$ cat config.mk
export PLATFORM = asap7
export DESIGN_NAME = vec_mem_seq
export DESIGN_NICKNAME = d
export VERILOG_FILES = /design/src/rtl/vec_mem_seq.sv
export SDC_FILE = /design/constraint.sdc
export NUM_CORES = 1
export LEC_CHECK = 0
export BUFFER_PORTS_ARGS = -buffer_cell BUFx2_ASAP7_75t_R
export CORE_ASPECT_RATIO = 2
export CORE_UTILIZATION = 61
export CORNER = WC
export DETAILED_ROUTE_END_ITERATION = 10
export HOLD_SLACK_MARGIN = 10.0
export PLACE_DENSITY = 0.86
export SLEW_MARGIN = 25
export SYNTH_ARGS = -nofsm -noshare
export SYNTH_HDL_FRONTEND = slang
export SYNTH_SLANG_ARGS = --single-unit
$ cat constraint.sdc
# times in ps, capacitances in fF
create_clock -name clk -period 2920 [get_ports clk]
set_input_delay 730 -clock clk [delete_from_list [all_inputs] [get_ports clk]]
set_output_delay 730 -clock clk [all_outputs]
set_load 0.5 [all_outputs]
$ cat src/rtl/vec_mem_seq.sv
// rtl/vec_mem_seq.sv - 16-lane vector load/store sequencer over a 16-bit word memory port
module vec_mem_seq #(
    parameter int ADDR_W = 16,
    parameter int LANES  = 16
) (
    input  logic                  clk,
    input  logic                  rst_n,
    input  logic                  start,
    input  logic [3:0]            opcode,
    input  logic [ADDR_W-1:0]     base_addr,
    input  logic [16*LANES-1:0]   wdata_vec,
    input  logic                  mem_ready,
    input  logic [15:0]           mem_rdata,
    output logic [ADDR_W-1:0]     mem_addr,
    output logic [15:0]           mem_wdata,
    output logic                  mem_re,
    output logic                  mem_we,
    output logic [16*LANES-1:0]   rdata_vec,
    output logic                  busy,
    output logic                  done,
    output logic                  err
);

    localparam logic [3:0] OP_VLD = 4'b0100;
    localparam logic [3:0] OP_VST = 4'b0101;
    localparam int         CNT_W  = $clog2(LANES);
    localparam logic [CNT_W-1:0] LAST_BEAT = CNT_W'(LANES - 1);

    typedef enum logic [1:0] {
        S_IDLE,
        S_LOAD,
        S_STORE,
        S_DONE
    } state_t;

    state_t                state_q, state_d;
    logic [CNT_W-1:0]      cnt_q, cnt_d;
    logic [ADDR_W-1:0]     base_q, base_d;
    logic [16*LANES-1:0]   wvec_q, wvec_d;
    logic [16*LANES-1:0]   rvec_q, rvec_d;
    logic                  err_q, err_d;
    logic [15:0]           lane_wdata;

    // Select the captured store lane addressed by the beat counter
    always_comb begin
        lane_wdata = 16'h0000;
        for (int i = 0; i < LANES; i++) begin
            if (cnt_q == CNT_W'(i)) begin
                lane_wdata = wvec_q[16*i +: 16];
            end
        end
    end

    // Next-state, beat sequencing and memory-port outputs
    always_comb begin
        state_d   = state_q;
        cnt_d     = cnt_q;
        base_d    = base_q;
        wvec_d    = wvec_q;
        rvec_d    = rvec_q;
        err_d     = 1'b0;
        mem_addr  = '0;
        mem_wdata = 16'h0000;
        mem_re    = 1'b0;
        mem_we    = 1'b0;
        done      = 1'b0;

        case (state_q)
            S_IDLE: begin
                if (start) begin
                    case (opcode)
                        OP_VLD: begin
                            base_d  = base_addr;
                            cnt_d   = '0;
                            state_d = S_LOAD;
                        end
                        OP_VST: begin
                            base_d  = base_addr;
                            wvec_d  = wdata_vec;
                            cnt_d   = '0;
                            state_d = S_STORE;
                        end
                        default: err_d = 1'b1;
                    endcase
                end
            end
            S_LOAD: begin
                mem_re   = 1'b1;
                mem_addr = base_q + ADDR_W'(cnt_q);
                if (mem_ready) begin
                    for (int i = 0; i < LANES; i++) begin
                        if (cnt_q == CNT_W'(i)) begin
                            rvec_d[16*i +: 16] = mem_rdata;
                        end
                    end
                    if (cnt_q == LAST_BEAT) begin
                        cnt_d   = '0;
                        state_d = S_DONE;
                    end else begin
                        cnt_d = cnt_q + 1'b1;
                    end
                end
            end
            S_STORE: begin
                mem_we    = 1'b1;
                mem_addr  = base_q + ADDR_W'(cnt_q);
                mem_wdata = lane_wdata;
                if (mem_ready) begin
                    if (cnt_q == LAST_BEAT) begin
                        cnt_d   = '0;
                        state_d = S_DONE;
                    end else begin
                        cnt_d = cnt_q + 1'b1;
                    end
                end
            end
            S_DONE: begin
                done    = 1'b1;
                state_d = S_IDLE;
            end
            default: state_d = S_IDLE;
        endcase
    end

    // State and operand registers; reset aborts any transfer in flight
    always_ff @(posedge clk or negedge rst_n) begin
        if (!rst_n) begin
            state_q <= S_IDLE;
            cnt_q   <= '0;
            base_q  <= '0;
            wvec_q  <= '0;
            rvec_q  <= '0;
            err_q   <= 1'b0;
        end else begin
            state_q <= state_d;
            cnt_q   <= cnt_d;
            base_q  <= base_d;
            wvec_q  <= wvec_d;
            rvec_q  <= rvec_d;
            err_q   <= err_d;
        end
    end

    assign busy      = (state_q != S_IDLE);
    assign err       = err_q;
    assign rdata_vec = rvec_q;

endmodule

==> results of run 1 <==
-- where the power goes --
group	internal (uW)	switching, uW
clock	52.5	54.5
sequential	244	45.4
combinational	129	120
total	425	220
-- critical path: stages, from the launching register on --
cell         delay [ps]
DFFASRHQNx1         108
OR2x2                48
FAx1                 33
INVx1                29
FAx1                 45
FAx1                 69
OR5x1               105
OR4x1                82
OR3x1                68
OR3x1                58
XOR2x2               53
AND2x2               28
BUFx2                27
-- worst paths after layout --
path                                    startpoint                      end  slack, ps  depth (start not counted)
min in group asynchronous                    rst_n   wvec_q[76]$_DFFE_PN0P_        603                          1
hold / removal             wvec_q[131]$_DFFE_PN0P_  wvec_q[131]$_DFFE_PN0P_        103                          2
hold reg to reg            wvec_q[131]$_DFFE_PN0P_  wvec_q[131]$_DFFE_PN0P_        103                          2
max in group asynchronous                    rst_n    base_q[6]$_DFFE_PN0P_       1795                          5
setup reg to reg            state_q[1]$_DFFE_PN0P_   wvec_q[68]$_DFFE_PN0P_       1946                          8
setup / recovery             base_q[0]$_DFFE_PN0P_             mem_addr[15]       1297                         12
-- cells in the final DEF, fill, tap and decap left out, types with 21 or more instances in the layout --
master,instances
BUFx2,612
AO21x1,569
DFFASRHQNx1,535
TIEHIx1,535
NOR2x1,487
INVx1,313
AND3x1,74
OA21x2,52
NAND2x1,47
AND2x2,35
OR3x1,27
BUFx16f,25
OAI22x1,21
-- per-layer routing --
layer	vias to the layer above	routed length [microns]
M7	-	68
M6	8	0
M5	10	765
M4	403	1650
M3	2814	5210
M2	14800	2650
M1	9673	-
-- cell type report --
cell class / instances / area [sq um]
sequential: 535 / 203
multi-input combinational: 1478 / 139
clock inverter: 5 / 0.627
clock buffer: 36 / 9.24
timing repair buffer: 646 / 50.5
tap: 256 / 7.46
inverter: 315 / 13.8
fill: 2804 / 152
tie: 535 / 23.4
-- state kept, by name (all words and copies together), names as in the netlist --
| register | count |
|---|---|
| err | 1 |
| cnt_q | 4 |
| rdata_vec | 256 |
| state_q | 2 |
| wvec_q | 256 |
| base_q | 16 |
-- logic make-up after synthesis --
kind of cell | after synthesis | synth area share [%]
AO/OA/AOI/OAI | 765 | 20.5
AND/OR/NAND/NOR | 706 | 16.9
flip-flops | 535 | 55.0
buffers and inverters | 490 | 7.26
XOR/XNOR | 4 | 0.174
adder cells (fa/ha/maj) | 3 | 0.166
other | 1 | 0.0119
-- through the flow --
step / setup slack (ps) / util, % / cell area (sq um)
after floorplan: 1335 / - / 392
after global placement: 1398 / 72.2 / 433
after detailed placement: 1382 / 72.3 / 433
after CTS: 1296 / 73.9 / 443
after global routing: 1259 / 74.6 / 447
final: 1297 / 74.6 / 447
==> metrics.txt, run 1 <==
Leak=4.40 uW; first-pass iteration count of the detailed router=6; Final nets=3835; Area contributors post-synth=DFFASRHQNx1 (55%), AO21x1 (14%), NOR2x1 (12%), INVx1 (3.7%), BUFx2 (3.2%); largest net degree at the start of global routing=95; Tot GR Track Use=17.1%; Final setup viols=0; fraction of layout cells with a size suffix above 1=24.0%; worst path arrival time=893 ps; CTS Sinks=535; Port Buffers=588; routed vias=27700; Final HPWL DP=8100 microns; CP Data Required Time=2190 ps; GRT overflow=0; Max-cap violations=0; 1st-iter DRT viols=962; first-pass GRT wire length=14900 microns; CTS H-tree lvls=1; Worst slew margin=27.3%; Post-DRT Antenna Nets=0; # IOs=589; GP Congestion=0.682; Period Utilization, post-route=55.6%; Synth Register Bits=535; Tmin final=1623 ps; Startpoint Class=flip-flop; M3 Track Usage GR=36.1%; ANT cells=0; hold crit path type=reg -> reg; wire length per cell=2.72 microns; outcome=finished, final reports clean; top-count cell post-synth=AO21x1; Hold Worst Slack=103 ps; core area=599 sq um; post-synthesis cell count=2504; die span in x=19.4 microns; worst skew pair latency=140 ps; final WL=10300 microns; number of global-route vias before repair=25100; Mapped Area=368 sq um; Commonest cells post-synth=AO21x1 (569), DFFASRHQNx1 (535), NOR2x1 (487); vias per inst=7.28; M2 Use GR=34.6%; Pins Over Slew Limit=0; Die ar.=712 sq um; Synth async-reset ratio=100%; Area Growth Syn to Fin=21.2%; Syn. warnings=1; Die H=36.8 microns; row count=128; worst vdd ir=0.712 mV; Placed Instances=3747; CTS buffer count=25; Final Hold Fails=0; post-CTS setup buffer count=0; CTS tree=done; # hold bufs at CTS=0; clk slew on worst S/H paths=26 ps; clock tree buffer depth=3; Power Dens Cells=1450 nW/um^2; Seq/Total Area, Yosys=55.0%; Max Clock Skew=14.2 ps; CP max FO=5; total power=650 uW; PostCTS Resize Cnt=0; post-synth top area cell=DFFASRHQNx1; Non-Filler Instances=3806; routing usage on M4=4.90%; Syn Area/Cell=0.147 sq um; Worst-Margin Slew=233 ps; setup TNS=0 ps; CP Class=reg -> out; synth unique cells=36; Worst Setup End Kind=output pin; Fmax achieved=616 MHz; RSZ-0062 raised after global routing=false; Root Driver=BUFx8; Remaining DRCs=0; Yosys top cell area share=55.0%; Initial Util=61.5%; most crowded layer after global routing=M3; Top FF cell, synth=DFFASRHQNx1
No activity file was read; power rests on OpenSTA's default activity.
==> run 2: changes to the inputs <==
--- a/config.mk
+++ b/config.mk
@@ -5,13 +5,14 @@
 export SDC_FILE = /design/constraint.sdc
 export NUM_CORES = 1
 export LEC_CHECK = 0
+export ABC_AREA = 1
 export BUFFER_PORTS_ARGS = -buffer_cell BUFx2_ASAP7_75t_R
 export CORE_ASPECT_RATIO = 2
-export CORE_UTILIZATION = 61
+export CORE_UTILIZATION = 51
 export CORNER = WC
 export DETAILED_ROUTE_END_ITERATION = 10
 export HOLD_SLACK_MARGIN = 10.0
-export PLACE_DENSITY = 0.86
+export PLACE_DENSITY = 0.77
 export SLEW_MARGIN = 25
 export SYNTH_ARGS = -nofsm -noshare
 export SYNTH_HDL_FRONTEND = slang
==> constraint.sdc (replaced) <==
# times in ps, capacitances in fF
create_clock -name clk -period 1390 [get_ports clk]
set_input_delay 347.5 -clock clk [delete_from_list [all_inputs] [get_ports clk]]
set_output_delay 347.5 -clock clk [all_outputs]
set_load 0.5 [all_outputs]
==> metrics.txt, run 2 <==
outcome=finished, final reports clean (unchanged); CTS buffer count=25 (unchanged); post-synth top area cell=DFFASRHQNx1 (unchanged); Tmin final=1237 ps; number of global-route vias before repair=23800 (was 25100); final WL=10100 microns (was 10300 microns); post-synthesis cell count=2613 (was 2504); top-count cell post-synth=DFFASRHQNx1 (was AO21x1); reg2reg setup slack=646 ps (was 1946 ps); setup TNS=0 ps (unchanged); Remaining DRCs=0 (unchanged); Leak=4.54 uW (was 4.40 uW); # IOs=589 (unchanged); vias per inst=6.91 (was 7.28); RR Endpoint=wvec_q[144]$_DFFE_PN0P_ (was wvec_q[68]$_DFFE_PN0P_); Seq/Total Area, Yosys=54.4% (was 55.0%); Max-cap violations=0 (unchanged); Syn. warnings=1 (unchanged); hold crit path type=reg -> reg (unchanged); CP cell instances=OR2x2 > FAx1 > INVx1 > FAx1 > FAx1 > NOR2x1 > AND2x2 > NAND2x1 > OR4x1 > NOR2x1 > AND3x1 > OA21x2 > BUFx2 (was OR2x2 > FAx1 > INVx1 > FAx1 > FAx1 > OR5x1 > OR4x1 > OR3x1 > OR3x1 > XOR2x2 > AND2x2 > BUFx2); CP dominant cell by count=FAx1 (unchanged); CP max FO=8 (was 5); hold path cells=2 (unchanged); Max Clock Skew=16.0 ps (was 14.2 ps); post-CTS setup buffer count=0 (unchanged); Fmax achieved=809 MHz; Yosys top cell area share=54.4% (was 55.0%); fillers=3813 (was 2804); clock tree buffer depth=3 (unchanged); Commonest cells post-synth=DFFASRHQNx1 (535), AO21x1 (467), INVx1 (456) (was AO21x1 (569), DFFASRHQNx1 (535), NOR2x1 (487)); most frequent cells in the layout=BUFx2 (611), DFFASRHQNx1 (535), TIEHIx1 (535) (was BUFx2 (612), AO21x1 (569), DFFASRHQNx1 (535), TIEHIx1 (535), NOR2x1 (487)); # hold bufs at CTS=0 (unchanged); Pins Over Slew Limit=0 (unchanged); 1st-iter DRT viols=727 (was 962); CTS H-tree lvls=1 (unchanged); commonest non-fill, non-tap cell in the layout=BUFx2 (unchanged); Die ar.=850 sq um (was 712 sq um); worst path arrival time=889 ps (was 893 ps); Root Driver=BUFx8 (unchanged); CTS tree=done (unchanged); GP Congestion=0.646 (was 0.682); Final Hold Fails=0 (unchanged); Period Utilization, post-route=89.0%; row count=141 (was 128); Power Dens Cells=3090 nW/um^2 (was 1450 nW/um^2); Synth Register Bits=535 (unchanged); GRT overflow=0 (unchanged); core area=726 sq um (was 599 sq um); first-pass iteration count of the detailed router=4 (was 6); Area contributors post-synth=DFFASRHQNx1 (54%), AO21x1 (11%), NOR2x1 (7.0%), INVx1 (5.3%), AND3x1 (4.3%) (was DFFASRHQNx1 (55%), AO21x1 (14%), NOR2x1 (12%), INVx1 (3.7%), BUFx2 (3.2%)); worst vdd ir=1.42 mV (was 0.712 mV); Tot GR Track Use=13.9% (was 17.1%); largest net degree at the start of global routing=107 (was 95); Final nets=3952 (was 3835); crit path to=mem_addr[15] (unchanged); Worst Setup End Kind=output pin (unchanged); Top FF cell, synth=DFFASRHQNx1 (unchanged); Port Buffers=588 (unchanged); wire length per cell=2.55 microns (was 2.72 microns); R2R depth=9 (was 8); Final HPWL DP=7900 microns (was 8100 microns); Post-DRT Antenna Nets=0 (unchanged); RSZ-0062 raised after global routing=false (unchanged); PostCTS Resize Cnt=0 (unchanged); routed vias=27300 (was 27700); Synth async-reset ratio=100% (unchanged); Worst-Margin Slew=235 ps (was 233 ps); CP startpoint=cnt_q[0]$_DFFE_PN0P_ (was base_q[0]$_DFFE_PN0P_); fraction of layout cells with a size suffix above 1=23.6% (was 24.0%); CP Data Required Time=1043 ps (was 2190 ps); clk slew on worst S/H paths=31 ps (was 26 ps); Initial Util=51.4% (was 61.5%); die span in x=21.1 microns (was 19.4 microns); Mapped Area=373 sq um (was 368 sq um); Die H=40.2 microns (was 36.8 microns); Slowest Stage Delay on Critical Path=159 ps (was 108 ps); Worst slew margin=26.5% (was 27.3%); worst skew pair latency=145 ps (was 140 ps); synth unique cells=38 (was 36); CTS Sinks=535 (unchanged); slowest cell on the critical path=DFFASRHQNx1 (unchanged); Startpoint Class=flip-flop (unchanged); FF-to-FF Start=state_q[0]$_DFFE_PN0P_ (was state_q[1]$_DFFE_PN0P_); Final setup viols=0 (unchanged); Hold Worst Slack=101 ps (was 103 ps); ANT cells=0 (unchanged); first-pass GRT wire length=14700 microns (was 14900 microns); Area Growth Syn to Fin=21.5% (was 21.2%); Syn Area/Cell=0.143 sq um (was 0.147 sq um); CP Class=reg -> out (unchanged)
==> run 2: cell count changes after synthesis, sizes merged, moves of 36 or more <==
cell	before	now
AND3	74	183
AO21	569	467
AOI21	11	47
INV	315	465
NAND2	47	153
NOR2	487	305
OA21	52	121
==> run 2: per-layer routing <==
metal	routed length, microns	global-route usage (%)	vias to the layer above
M1	-	-	9837
M2	3070	29.8	15000
M3	5180	30.2	2190
M4	1390	4.34	244
M5	436	3.89	0
M6	0	0	0
M7	0	0	-
==> run 2: metrics by stage <==
step / area (sq um) / total power, uW / setup WS (ps) / util (%) / std cells
after global placement: 437 / 1160 / 318 / 60.3 / 3882
final: 453 / 1400 / 153 / 62.5 / 3953
after CTS: 448 / 1400 / 147 / 61.7 / 3929
after floorplan: 396 / 987 / 381 / - / 3147
after detailed placement: 438 / 1170 / 311 / 60.3 / 3884
after global routing: 453 / 1450 / 121 / 62.5 / 3953
==> run 2: layout make-up <==
cell class	instances	area [sq um]	area share, %
clock buffers	37	9.42	2.08
clock inverters	8	0.744	0.164
inverters	465	20.6	4.54
multi-input cells	1441	136	30.0
flip-flops and latches	535	203	44.7
well taps	282	8.22	1.81
tie cells	535	23.4	5.16
repair buffers	650	52.1	11.5
==> run 2: cell families (layout without fill, tap and decap cells) <==
family                     after synthesis  in the layout  share of synthesized area, %
AOI/OAI and AO/OA                      716            716                          18.7
and+or+nand+nor                        722            722                          17.6
buffers and inverters                  636           1160                          9.17
adders and majority gates                3              3                         0.164
other                                    1            535                        0.0117
DFF                                    535            535                          54.4
==> run 2: critical path, delay by kind of cell (launching register included) <==
family                     cells  cell delay (ps)
AOI/OAI and AO/OA              1               32
adders and majority gates      3              134
buffers and inverters          2               57
DFF                            1              159
and+or+nand+nor                7              360
==> run 2: worst min path at each step <==
stage                                       start                 endpoint  slack [ps]
final                     wvec_q[250]$_DFFE_PN0P_  wvec_q[250]$_DFFE_PN0P_         101
after global routing       wvec_q[11]$_DFFE_PN0P_   wvec_q[11]$_DFFE_PN0P_         103
after CTS                  wvec_q[11]$_DFFE_PN0P_   wvec_q[11]$_DFFE_PN0P_         101
after detailed placement   wvec_q[11]$_DFFE_PN0P_   wvec_q[11]$_DFFE_PN0P_         101
after global placement     wvec_q[11]$_DFFE_PN0P_   wvec_q[11]$_DFFE_PN0P_         101
after floorplan           wvec_q[137]$_DFFE_PN0P_  wvec_q[137]$_DFFE_PN0P_          98
==> run 2: power breakdown <==
group	internal, uW	total (uW)	switching, uW
clock	114	232	119
sequential	534	611	75.9
combinational	279	559	276
==> run 3: changes to the inputs <==
--- a/config.mk
+++ b/config.mk
@@ -5,9 +5,9 @@
 export SDC_FILE = /design/constraint.sdc
 export NUM_CORES = 1
 export LEC_CHECK = 0
-export ABC_AREA = 1
 export BUFFER_PORTS_ARGS = -buffer_cell BUFx2_ASAP7_75t_R
 export CORE_ASPECT_RATIO = 2
+export CORE_MARGIN = 2.5
 export CORE_UTILIZATION = 51
 export CORNER = WC
 export DETAILED_ROUTE_END_ITERATION = 10
==> metrics.txt, run 3 (synthesized netlist as in run 1, its figures left out) <==
outcome=finished, final reports clean (unchanged); most frequent cells in the layout=BUFx2 (613), AO21x1 (569), DFFASRHQNx1 (535), TIEHIx1 (535), NOR2x1 (487) (was BUFx2 (611), DFFASRHQNx1 (535), TIEHIx1 (535)); wire length per cell=3.06 microns (was 2.55 microns); Post-DRT Antenna Nets=0 (unchanged); Startpoint Class=flip-flop (unchanged); Final setup viols=0 (unchanged); CP cell instances=OR2x2 > FAx1 > INVx1 > FAx1 > FAx1 > OR5x1 > OR4x1 > OR3x1 > OR3x1 > XOR2x2 > AND2x2 > BUFx2 (was OR2x2 > FAx1 > INVx1 > FAx1 > FAx1 > NOR2x1 > AND2x2 > NAND2x1 > OR4x1 > NOR2x1 > AND3x1 > OA21x2 > BUFx2); Worst Setup End Kind=output pin (unchanged); CTS H-tree lvls=1 (unchanged); routed vias=27500 (was 27300); final WL=11800 microns (was 10100 microns); # IOs=589 (unchanged); worst path arrival time=892 ps (was 889 ps); Flop pwr share=45.1% (was 43.6%); slowest cell on the critical path=DFFASRHQNx1 (unchanged); Final Instance Area=452 sq um (was 453 sq um); Max-cap violations=0 (unchanged); pre-CTS WS=294 ps (was 311 ps); largest net degree at the start of global routing=81 (was 107); clk slew on worst S/H paths=28 ps (was 31 ps); Tot GR Track Use=13.1% (was 13.9%); P_int=901 uW (was 927 uW); Period Utilization, post-route=89.2% (was 89.0%); fraction of layout cells with a size suffix above 1=24.5% (was 23.6%); worst setup margin=151 ps (was 153 ps); Max Clock Skew=14.0 ps (was 16.0 ps); Clk pwr share=17.2% (was 16.6%); Power Dens Cells=3050 nW/um^2 (was 3090 nW/um^2); core area=716 sq um (was 726 sq um); Final nets=3857 (was 3952); ANT cells=0 (unchanged); placed inst area=436 sq um (was 438 sq um); Initial Util=51.4% (about the same); commonest non-fill, non-tap cell in the layout=BUFx2 (unchanged); Die ar.=1030 sq um (was 850 sq um); Remaining DRCs=0 (unchanged); CP Class=reg -> out (unchanged); GRT overflow=0 (unchanged); die span in x=24.0 microns (was 21.1 microns); Final Hold Fails=0 (unchanged); Worst-Margin Slew=232 ps (was 235 ps); # hold bufs at CTS=0 (unchanged); post-route core utilization=63.0% (was 62.5%); Leak=4.56 uW (was 4.54 uW); vias per inst=7.14 (was 6.91); Comb power frac=37.7% (was 39.9%); GP Congestion=0.684 (was 0.646); Root Driver=BUFx8 (unchanged); post-CTS setup buffer count=0 (unchanged); first-pass iteration count of the detailed router=5 (was 4); total power=1380 uW (was 1400 uW); CP Data Required Time=1043 ps (about the same); worst vdd ir=1.15 mV (was 1.42 mV); Slowest Stage Delay on Critical Path=108 ps (was 159 ps); setup TNS=0 ps (unchanged); Tmin final=1239 ps (was 1237 ps); Worst slew margin=27.6% (was 26.5%); Fmax achieved=807 MHz (was 809 MHz); Switching Power=474 uW (was 471 uW); CTS Sinks=535 (unchanged); Net Sw Frac=34.4% (was 33.6%); PostCTS Resize Cnt=0 (unchanged); Die H=43.0 microns (was 40.2 microns); hold crit path type=reg -> reg (unchanged); worst skew pair latency=141 ps (was 145 ps); clock tree buffer depth=3 (unchanged); number of global-route vias before repair=23800 (about the same); Final HPWL DP=9490 microns (was 7900 microns); Area Growth Syn to Fin=22.6% (was 21.5%); CP dominant cell by count=FAx1 (unchanged); 1st-iter DRT viols=1250 (was 727); CP max FO=5 (was 8); Port Buffers=588 (unchanged); CTS tree=done (unchanged); RSZ-0062 raised after global routing=false (unchanged); row count=140 (was 141); first-pass GRT wire length=16400 microns (was 14700 microns); CTS buffer count=25 (unchanged); Pins Over Slew Limit=0 (unchanged)
[run 3: cell count changes in the layout (fill, tap and decap cells not counted), sizes merged, moves of 19 or more]
cell / before / now
OA222: 0 / 19
AOI21: 47 / 11
OA21: 121 / 52
INV: 473 / 323
AOI22: 25 / 3
NAND2: 153 / 47
AND3: 183 / 74
NOR2: 305 / 487
OA211: 0 / 19
AO21: 467 / 569
OAI22: 0 / 21
[run 3: final timing paths]
path                                              start                   endpoint  slack, ps  cells past startpoint
worst max-delay path              base_q[0]$_DFFE_PN0P_               mem_addr[15]        151                     12
worst min-delay path            wvec_q[153]$_DFFE_PN0P_    wvec_q[153]$_DFFE_PN0P_        101                      2
worst max register to register   state_q[0]$_DFFE_PN0P_    wvec_q[242]$_DFFE_PN0P_        691                      9
worst min register to register  wvec_q[153]$_DFFE_PN0P_    wvec_q[153]$_DFFE_PN0P_        101                      2
max in group asynchronous                         rst_n  rdata_vec[57]$_DFFE_PN0P_        796                      5
min in group asynchronous                         rst_n     wvec_q[74]$_DFFE_PN0P_        207                      1
[run 3: power by group through the flow]
stage	Combinational (uW)	Clock [uW]	Sequential (uW)
4_1_cts	513	237	621
6_report	520	237	622
2_1_floorplan	384	0	593
3_5_place_dp	510	0	628
3_3_place_gp	505	0	628
5_1_grt	541	246	625
[run 3: cell type report]
class | instances | area (sq um)
Tap cell | 280 | 8.16
Sequential cell | 535 | 203
Clock inverter | 8 | 0.744
Tie cell | 535 | 23.4
Clock buffer | 36 | 9.58
Timing Repair Buffer | 668 | 54.3
Fill cell | 3766 | 265
Inverter | 315 | 13.8
Multi-Input combinational cell | 1478 | 139
[run 3: metrics by stage]
stage,std cells,hold WS (ps)
2_1_floorplan,3038,98.6
3_3_place_gp,3773,101
3_5_place_dp,3785,102
4_1_cts,3829,102
5_1_grt,3855,103
6_report,3855,101
[run 3: worst max-delay path, delay by kind of cell, from the launching register on]
kind	cells	cell delay (ps)
flip-flops	1	108
adder cells (fa/ha/maj)	3	143
AND/OR/NAND/NOR	6	392
buffers and inverters	2	54
XOR/XNOR	1	53
[run 3: layer usage]
layer | wire, microns | vias up | global-route usage, %
M1 | - | 9720 | -
M2 | 3280 | 15000 | 24.6
M3 | 5810 | 2448 | 27.5
M4 | 1920 | 354 | 6.84
M5 | 743 | 12 | 5.01
M6 | 13 | 8 | 0.0175
M7 | 44 | - | 0.374
